==> src/rtl/hazard_ctrl.sv <==
// hazard_ctrl: stall/flush generation for the five-stage MIPS pipeline.
//
// Watches the instructions in D, E and M and compares when D needs each source
// register (Tuse) with when the producer in E or M will have its result ready
// (Tnew). It also owns the multiply/divide busy counter, so D is held for
// hi/lo accesses while an MDU operation is still running.
//
// Ports:
//   clk        rising-edge clock
//   rst        asynchronous active-low reset
//   ins_D      instruction at the IF/ID output
//   ins_E      instruction at the ID/EX output
//   ins_M      instruction in M
//   stall_F    hold the PC (1 = hold)
//   stall_D    hold IF/ID (1 = hold)
//   flush_E    clear ID/EX to a nop on the next edge
//   mdu_busy   hi/lo not yet valid
//   stat_clr   (HAZARD_STAT_EN only) synchronous clear of stall_cnt
//   stall_cnt  (HAZARD_STAT_EN only) count of stalled cycles, wraps at 2^32
//
// Optional feature: define HAZARD_STAT_EN to add the stall statistics counter.
module hazard_ctrl #(
  parameter int MULT_LAT = 5,
  parameter int DIV_LAT  = 10
) (
  input  logic        clk,
  input  logic        rst,
  input  logic [31:0] ins_D,
  input  logic [31:0] ins_E,
  input  logic [31:0] ins_M,
`ifdef HAZARD_STAT_EN
  input  logic        stat_clr,
  output logic [31:0] stall_cnt,
`endif
  output logic        stall_F,
  output logic        stall_D,
  output logic        flush_E,
  output logic        mdu_busy
);

  localparam logic [3:0] MULT_N = 4'(MULT_LAT);
  localparam logic [3:0] DIV_N  = 4'(DIV_LAT);

  function automatic logic is_load(input logic [5:0] op);
    return (op == 6'h20) || (op == 6'h21) || (op == 6'h23) ||
           (op == 6'h24) || (op == 6'h25);
  endfunction

  function automatic logic is_store(input logic [5:0] op);
    return (op == 6'h28) || (op == 6'h29) || (op == 6'h2B);
  endfunction

  // Destination register; 0 means "no destination" and can never hazard.
  function automatic logic [4:0] dst_of(input logic [31:0] ins);
    logic [5:0] op;
    logic [5:0] fn;
    logic [4:0] d;
    op = ins[31:26];
    fn = ins[5:0];
    d  = 5'd0;
    if (is_load(op) || (op[5:3] == 3'b001)) begin
      d = ins[20:16];
    end else if (op == 6'h00) begin
      // jr, mult/multu/div/divu and mthi/mtlo write no GPR
      if (!((fn == 6'h08) || (fn[5:2] == 4'b0110) ||
            (fn == 6'h11) || (fn == 6'h13))) begin
        d = ins[15:11];
      end
    end else if (op == 6'h03) begin
      d = 5'd31;
    end
    return d;
  endfunction

  // Cycles until the result exists, for the instruction sitting in E.
  function automatic logic [1:0] tnew_e(input logic [31:0] ins);
    logic [5:0] op;
    op = ins[31:26];
    if (is_load(op))                               return 2'd2;
    else if ((op[5:3] == 3'b001) || (op == 6'h00)) return 2'd1;
    else                                           return 2'd0;
  endfunction

  // Only a load still has an outstanding result once it reaches M.
  function automatic logic [1:0] tnew_m(input logic [31:0] ins);
    return is_load(ins[31:26]) ? 2'd1 : 2'd0;
  endfunction

  // {reads, tuse} for the rs field of the instruction in D.
  function automatic logic [2:0] rs_use(input logic [31:0] ins);
    logic [5:0] op;
    logic [5:0] fn;
    op = ins[31:26];
    fn = ins[5:0];
    if (op == 6'h00)
      return ((fn == 6'h08) || (fn == 6'h09)) ? 3'b1_00 : 3'b1_01;
    else if ((op == 6'h04) || (op == 6'h05))
      return 3'b1_00;
    else if ((op == 6'h01) || (op == 6'h06) || (op == 6'h07) ||
             (op[5:3] == 3'b001) || is_load(op) || is_store(op))
      return 3'b1_01;
    else
      return 3'b0_00;
  endfunction

  // {reads, tuse} for the rt field; a store needs its data only in M.
  function automatic logic [2:0] rt_use(input logic [31:0] ins);
    logic [5:0] op;
    logic [5:0] fn;
    op = ins[31:26];
    fn = ins[5:0];
    if ((op == 6'h00) && (fn != 6'h08) && (fn != 6'h09)) return 3'b1_01;
    else if ((op == 6'h04) || (op == 6'h05))             return 3'b1_00;
    else if (is_store(op))                               return 3'b1_10;
    else                                                 return 3'b0_00;
  endfunction

  function automatic logic src_hazard(input logic [4:0] src,
                                      input logic [2:0] use_t,
                                      input logic [4:0] dst_e,
                                      input logic [1:0] tn_e,
                                      input logic [4:0] dst_m,
                                      input logic [1:0] tn_m);
    return use_t[2] && (src != 5'd0) &&
           (((src == dst_e) && (use_t[1:0] < tn_e)) ||
            ((src == dst_m) && (use_t[1:0] < tn_m)));
  endfunction

  logic [3:0] cnt;
  logic       mult_E;
  logic       div_E;
  logic       mdu_op_D;
  logic       data_stall;
  logic       stall;

  assign mult_E   = (ins_E[31:26] == 6'h00) && (ins_E[5:1] == 5'b01100);
  assign div_E    = (ins_E[31:26] == 6'h00) && (ins_E[5:1] == 5'b01101);
  // mfhi/mthi/mflo/mtlo (0x10-0x13) and mult/multu/div/divu (0x18-0x1B)
  assign mdu_op_D = (ins_D[31:26] == 6'h00) &&
                    ((ins_D[5:2] == 4'b0100) || (ins_D[5:2] == 4'b0110));

  always_comb begin
    data_stall = 1'b0;
    if (src_hazard(ins_D[25:21], rs_use(ins_D), dst_of(ins_E), tnew_e(ins_E),
                   dst_of(ins_M), tnew_m(ins_M)) ||
        src_hazard(ins_D[20:16], rt_use(ins_D), dst_of(ins_E), tnew_e(ins_E),
                   dst_of(ins_M), tnew_m(ins_M))) begin
      data_stall = 1'b1;
    end
  end

  // Busy counter: a start op in E loads the latency, then counts down to 0.
  // E is never held, so a start op occupies E for exactly one cycle.
  always_ff @(posedge clk or negedge rst) begin
    if (!rst) begin
      cnt <= 4'd0;
    end else if (mult_E) begin
      cnt <= MULT_N;
    end else if (div_E) begin
      cnt <= DIV_N;
    end else if (cnt != 4'd0) begin
      cnt <= cnt - 4'd1;
    end
  end

  // All outputs are gated by rst so they read 0 throughout reset.
  assign mdu_busy = rst && (mult_E || div_E || (cnt != 4'd0));
  assign stall    = rst && (data_stall || (mdu_op_D && mdu_busy));
  assign stall_F  = stall;
  assign stall_D  = stall;
  assign flush_E  = stall;

`ifdef HAZARD_STAT_EN
  always_ff @(posedge clk or negedge rst) begin
    if (!rst) begin
      stall_cnt <= 32'd0;
    end else if (stat_clr) begin
      stall_cnt <= 32'd0;
    end else if (stall) begin
      stall_cnt <= stall_cnt + 32'd1;
    end
  end
`endif

  // Instruction fields that play no part in hazard detection.
  logic unused_fields;
  assign unused_fields = ^{ins_D[15:6], ins_E[25:21], ins_E[10:6],
                           ins_M[25:21], ins_M[10:6]};

endmodule

==> config.mk <==
export PLATFORM = ihp-sg13g2
export DESIGN_NAME = hazard_ctrl
export DESIGN_NICKNAME = d
export VERILOG_FILES = /design/src/rtl/hazard_ctrl.sv
export SDC_FILE = /design/constraint.sdc
export NUM_CORES = 1
export LEC_CHECK = 0
export ABC_AREA = 0
export BUFFER_PORTS_ARGS = -buffer_cell sg13g2_buf_2
export CORE_MARGIN = 35
export CORE_UTILIZATION = 37
export CTS_BUF_LIST = sg13g2_buf_4
export DETAILED_ROUTE_END_ITERATION = 7
export PLACE_DENSITY = 0.87
export SLEW_MARGIN = 20
export SYNTH_ARGS = -nofsm -noshare
export SYNTH_HDL_FRONTEND = slang
export SYNTH_SLANG_ARGS = --single-unit
export TNS_END_PERCENT = 5
==> constraint.sdc <==
create_clock -name clk -period 1.7 [get_ports clk]
set_clock_uncertainty 0.2 [all_clocks]
set_input_delay 0.34 -clock clk [delete_from_list [all_inputs] [get_ports clk]]
set_output_delay 0.34 -clock clk [all_outputs]
set_load 0.05 [all_outputs]
# ---- Word level (Yosys, flattened, before mapping)
# Cells that the tools add are included.
dict set report totals {
  ff_bits 4
  in_bits 98
  output_inout_bits 4
}
dict set report op_classes {
  n_addsub 1
  magnitude_cmp 4
  eq_ne 48
  mux 22
  n_reduce_logical 60
}
# op count
set op_table {}
lappend op_table {{$eq 6x6->1 const B} 18}
lappend op_table {{$mux 5} 8}
lappend op_table {{$logic_or 1x1->1} 37}
lappend op_table {{$eq 6x3->1 const B} 4}
lappend op_table {{$eq 6x4->1 const B} 4}
lappend op_table {{$eq 6x5->1 const B} 4}
lappend op_table {{$eq 5x5->1} 4}
lappend op_table {{$logic_not 6->1} 3}
lappend op_table {{$mux 3} 6}
lappend op_table {{$eq 4x3->1 const B} 4}
lappend op_table {{$logic_and 1x1->1} 16}
lappend op_table {{$eq 6x2->1 const B} 2}
lappend op_table {{$mux 4} 3}
lappend op_table {{$ne 6x4->1 const B} 2}
lappend op_table {{$eq 5x4->1 const B} 2}
lappend op_table {{$reduce_bool 5->1} 2}
lappend op_table {{$eq 3x1->1 const B} 3}
lappend op_table {{$eq 6x1->1 const B} 1}
lappend op_table {{$lt 2x2->1} 3}
lappend op_table {{$mux 1} 4}
lappend op_table {{$reduce_bool 4->1} 1}
lappend op_table {{$sub 4x1->4 const B} 1}
lappend op_table {{$reduce_bool 3->1} 1}
lappend op_table {{$lt 2x1->1} 1}
lappend op_table {{$mux 2} 1}

# ---- Depth between registers and ports, before layout
dict set report logic_depth {
  word_depth 18
  depth_mapped 10
}

# ---- Worst setup path before layout
# No wires, ideal clock.
dict set report synth_path {
  kind {input to output}
  from {in ins_D[31]}
  to {out stall_D}
  arrival_time_ns 1.938
  t_required_ns 1.160
  slack_ns -0.778
  cell_stages 10
  path_cell_list {buf_2 -> or4_1 -> nor3_2 -> and2_1 -> nor2b_1 -> or3_1 -> nor4_1 -> a22oi_1 -> nand4_1 -> buf_1}
}
dict set report synth_between {
  elab_chain_len 18
  word_cells_on_any_way 55
  classes_between {4 x order compare; 14 x eq/ne; 7 x mux; 30 x reduce/logical}
}
# item line
set synth_lines {}
lappend synth_lines {{from (decl)} 28} ;# input logic [31:0] ins_D,
lappend synth_lines {{$eq 6x6->1} 45} ;# return (op == 6'h20) || (op == 6'h21) || (op == 6'h23) ||
lappend synth_lines {{$logic_or 1x1->1 (3 in a row)} 45}
lappend synth_lines {{$logic_or 1x1->1} 46} ;# (op == 6'h24) || (op == 6'h25);
lappend synth_lines {{$logic_or 1x1->1 (2 in a row)} 100} ;# (op[5:3] == 3'b001) || is_load(op) || is_store(op))
lappend synth_lines {{$mux 3} 99} ;# else if ((op == 6'h01) || (op == 6'h06) || (op == 6'h07) ||
lappend synth_lines {{$mux 3} 97} ;# else if ((op == 6'h04) || (op == 6'h05))
lappend synth_lines {{$mux 3} 95} ;# if (op == 6'h00)
lappend synth_lines {{$lt 2x2->1, on equally long branches} {125, 126}}
lappend synth_lines {{$logic_and 1x1->1, on equally long branches} {125, 126}}
lappend synth_lines {{$logic_or 1x1->1} 125} ;# (((src == dst_e) && (use_t[1:0] < tn_e)) ||
lappend synth_lines {{$logic_and 1x1->1} 124} ;# return use_t[2] && (src != 5'd0) &&
lappend synth_lines {{$logic_or 1x1->1} 145} ;# dst_of(ins_M), tnew_m(ins_M)) ||
lappend synth_lines {{$mux 1} 144} ;# if (src_hazard(ins_D[25:21], rs_use(ins_D), dst_of(ins_E), tnew_e(ins_E),
lappend synth_lines {{$logic_or 1x1->1 (*)} 168} ;# assign stall = rst && (data_stall || (mdu_op_D && mdu_busy));
lappend synth_lines {{$logic_and 1x1->1 (*)} 168}
lappend synth_lines {{to (decl)} 36} ;# output logic stall_D,
# Every way passes the cells marked *; elsewhere a longest branch is shown, timed or not.

# ---- Worst setup path in the final report
dict set report layout_path {
  from {in ins_M[30]}
  to {out stall_D}
}
dict set report layout_between {
  elab_chain_len 15
  word_cells_on_any_way 31
  classes_between {2 x order compare; 9 x eq/ne; 5 x mux; 15 x reduce/logical}
}
# item line
set layout_lines {}
lappend layout_lines {{from (decl)} 30} ;# input logic [31:0] ins_M,
lappend layout_lines {{$eq 6x6->1} 45}
lappend layout_lines {{$logic_or 1x1->1 (3 in a row)} 45}
lappend layout_lines {{$logic_or 1x1->1} 46}
lappend layout_lines {{$logic_or 1x1->1} 61} ;# if (is_load(op) || (op[5:3] == 3'b001)) begin
lappend layout_lines {{$mux 5} 61}
lappend layout_lines {{$eq 5x5->1} 126} ;# ((src == dst_m) && (use_t[1:0] < tn_m)));
lappend layout_lines {{$logic_and 1x1->1} 126}
lappend layout_lines {{$logic_or 1x1->1} 125}
lappend layout_lines {{$logic_and 1x1->1} 124}
lappend layout_lines {{$logic_or 1x1->1 (*)} 145}
lappend layout_lines {{$mux 1 (*)} 144}
lappend layout_lines {{$logic_or 1x1->1 (*)} 168}
lappend layout_lines {{$logic_and 1x1->1 (*)} 168}
# Marked as above.

==> impl_metrics.env <==
export IMPL_postSynthCellCount=148
export IMPL_multi_input_area_mm2=0.00153
export IMPL_max_cap_viol_count=0
export IMPL_rsz0062_at_grt="yes"
export IMPL_nNetsFinal=376
export IMPL_io_buffer_count=70
export IMPL_die_w_um=139
export IMPL_avgViaCountPerCell=5.52
export IMPL_area_growth_pct=69.2
export IMPL_whs_ps=142
export IMPL_tap_cell_count=0
export IMPL_path_cells="buf_16 -> nor4_2 -> nand3b_1 -> a21oi_2 -> a221oi_1 -> xnor2_1 -> nor4_2 -> nand4_1 -> nand4_1 -> buf_4"
export IMPL_syn_area_mm2=0.00175
export IMPL_grt_first_pass_wirelength_mm=10.5
export IMPL_num_rows=17
export IMPL_metal4_usage_pct=0
export IMPL_core_area_mm2=0.00441
export IMPL_synth_fp_nets=246
export IMPL_ys_top_cells_by_count="nor2_1 (16), xnor2_1 (15), a221oi_1 (12)"
export IMPL_yosys_top_cells_area="xnor2_1 (12%), dfrbpq_1 (11%), a221oi_1 (9.9%)"
export IMPL_synth_top_area_share_pct=12.4
export IMPL_routabilityCongestion=0.550
export IMPL_grt_pass1_vias=1546
export IMPL_drive_above_1_share_pct=32.6
export IMPL_yosys_area_top_type="xnor2_1"
export IMPL_slew_headroom_pct=89.2
export IMPL_arrival_ps=1710
export IMPL_setup_viol=4
export IMPL_synth_seq_cells=4
export IMPL_drv_fanout=0
export IMPL_seqCellArea_um2=196
export IMPL_wl_mm=7.16
export IMPL_numCtsBuffers=3
export IMPL_cts_tree="built"
export IMPL_grt_metal2_usage_pct=13.1
export IMPL_critPathTopFamily="simple AND/OR/NAND/NOR gates"
export IMPL_cts_sinks=4
export IMPL_post_route_period_util_pct=132
export IMPL_outcome="finished with violations"
export IMPL_ant_nets=0
export IMPL_die_area_mm2=0.0193
export IMPL_ys_seq_area_share_pct=11.2
export IMPL_post_dp_hpwl_mm=6.54
export IMPL_cp_slowest_cell="a221oi_1"
export IMPL_tightest_slew_ps=271
export IMPL_io_pins=102
export IMPL_n_antenna_cell=0
export IMPL_cp_slowest_stage_delay_ps=170
export IMPL_ys_warn_count=1
export IMPL_grtUsageTotal_pct=4.79
export IMPL_dr_pass1_iters=4
export IMPL_top_regs="cnt: 4 flops"
export IMPL_ys_flop_type="dfrbpq_1"
export IMPL_start_util_pct=39.7
export IMPL_vias=1523
export IMPL_drt_iter0_drc=81
export IMPL_p_per_area_mw_per_mm2=135
export IMPL_cts_hold_buffers=0
export IMPL_path_class="input pin to output pin"
export IMPL_synth_cell_type_count=30
export IMPL_power_leakage_nw=109
export IMPL_grt_util_metal3_pct=6.73
export IMPL_die_h_um=139
export IMPL_hold_viol=0
export IMPL_grt_max_degree=9
export IMPL_clkSlewWorstSetupHoldPaths_ps=30
export IMPL_h_tree_depth=1
export IMPL_fin_util_pct=67.2
export IMPL_cp_max_fo=5
export IMPL_violations="setup timing"
export IMPL_fin_crit_ps=2250
export IMPL_layout_setup_ws_ps=-547
export IMPL_cp_required_ps=1160
export IMPL_start_kind="input pin"
export IMPL_antenna_found_initial=0
export IMPL_fmax_ghz=0.445
export IMPL_grt_ovfl_total=0
export IMPL_fillers=242
export IMPL_busiest_layer="Metal2"
export IMPL_clockBufferDepth=2
export IMPL_drv_slew=0
export IMPL_vdd_drop_max_uv=916
export IMPL_top_register="cnt"
export IMPL_drc=0
export IMPL_clk_latency_ps=150
export IMPL_crit_buf_inv=2
export IMPL_drt_wirelength_per_cell_um=26.0
export IMPL_cts_setup_buffers=0
export IMPL_hp_class="flip-flop to flip-flop"
export IMPL_synth_avg_cell_area_um2=11.8
export IMPL_cts_root_buf="buf_4"
export IMPL_cp_end_kind="output pin"
export IMPL_largest_reg_flops=4
export IMPL_yosysMostFrequentCell="nor2_1"
## final timing paths
check	startpoint	end	slack (ps)	depth (start not counted)
max	ins_M[30]	stall_D	-550	10
min	cnt[3]	cnt[3]	140	2
max reg2reg	cnt[0]	cnt[2]	680	6
min reg2reg	cnt[3]	cnt[3]	140	2
max in group asynchronous	rst	cnt[2]	930	2
min in group asynchronous	rst	cnt[1]	350	2
## stage by stage
stage | TNS [ps] | total power (W) | setup WS, ps | instance area [um2] | std cells
after floorplan | -1850 | 0.000198 | -691 | 1780 | 148
after global placement | -1690 | 0.000300 | -501 | 2820 | 273
after detailed placement | -1920 | 0.000306 | -563 | 2820 | 273
after CTS | -1750 | 0.000399 | -529 | 2960 | 276
after global routing | -2190 | 0.000420 | -640 | 2960 | 276
final | -1780 | 0.000400 | -547 | 2960 | 276
## worst register-to-register path: cells and delay by family (launching register included)
kind | cells | stage delay [ps]
AOI/OAI and AO/OA | 1 | 60
buffers and inverters | 1 | 100
DFF | 1 | 200
and+or+nand+nor | 4 | 350
## placed cells by master, fill, tap and decap left out
cell | Yosys | routed
and4_1 | 1 | 1
buf_8 | 0 | 2
nand3_1 | 1 | 1
xnor2_1 | 15 | 15
nor2b_1 | 6 | 5
or3_2 | 1 | 1
inv_1 | 9 | 9
o21ai_1 | 11 | 11
dfrbpq_1 | 4 | 4
buf_4 | 0 | 7
buf_2 | 1 | 65
a22oi_1 | 1 | 1
nand2_1 | 7 | 7
buf_16 | 0 | 1
a221oi_1 | 12 | 12
and3_1 | 2 | 2
a21o_1 | 3 | 3
or4_1 | 5 | 5
nor3_2 | 2 | 3
nand2b_1 | 3 | 3
and2_1 | 2 | 2
nor2b_2 | 0 | 1
nor2_1 | 16 | 14
or2_1 | 3 | 3
nor4_1 | 6 | 4
nand4_1 | 5 | 5
or3_1 | 1 | 1
buf_1 | 2 | 56
a21oi_1 | 8 | 7
nor3_1 | 9 | 8
xor2_1 | 6 | 6
nor2_2 | 0 | 2
nor4_2 | 3 | 5
nand3b_1 | 1 | 1
a21oi_2 | 2 | 3
## cell type report
type / count / area share, %
Clock buffer: 3 / 1.47
Sequential cell: 4 / 6.61
Multi-Input combinational cell: 132 / 51.6
Timing Repair Buffer: 128 / 38.7
Inverter: 9 / 1.65
## metal layers
layer	vias up	part of all wire [%]	wire (um)
Metal5	-	0	0
Metal4	0	3.2	231
Metal3	49	39	2820
Metal2	657	57	4120
Metal1	817	-	-
## where the power goes
part / total [W] / switching (W) / internal, W
combinational: 0.000187 / 0.0000855 / 0.000102
sequential: 0.000128 / 0.000000152 / 0.000128
clock: 0.0000846 / 0.0000206 / 0.0000639
total: 0.000400 / 0.000106 / 0.000294
## what timing repair did
| action | in CTS | in global routing |
|---|---|---|
| resized for setup | 10 | 0 |
| pin swaps | 10 | 4 |
| endpoints found under the setup margin | 4 | 4 |
## cell families after synthesis
family	Yosys count	share of synthesized area, %
AOI/OAI and AO/OA	37	24.2
DFF	4	11.2
buffers and inverters	12	4.14
xor gates and xnor gates	21	17.4
and+or+nand+nor	74	43.1
Note: power is estimated with default switching activity, not from simulation.
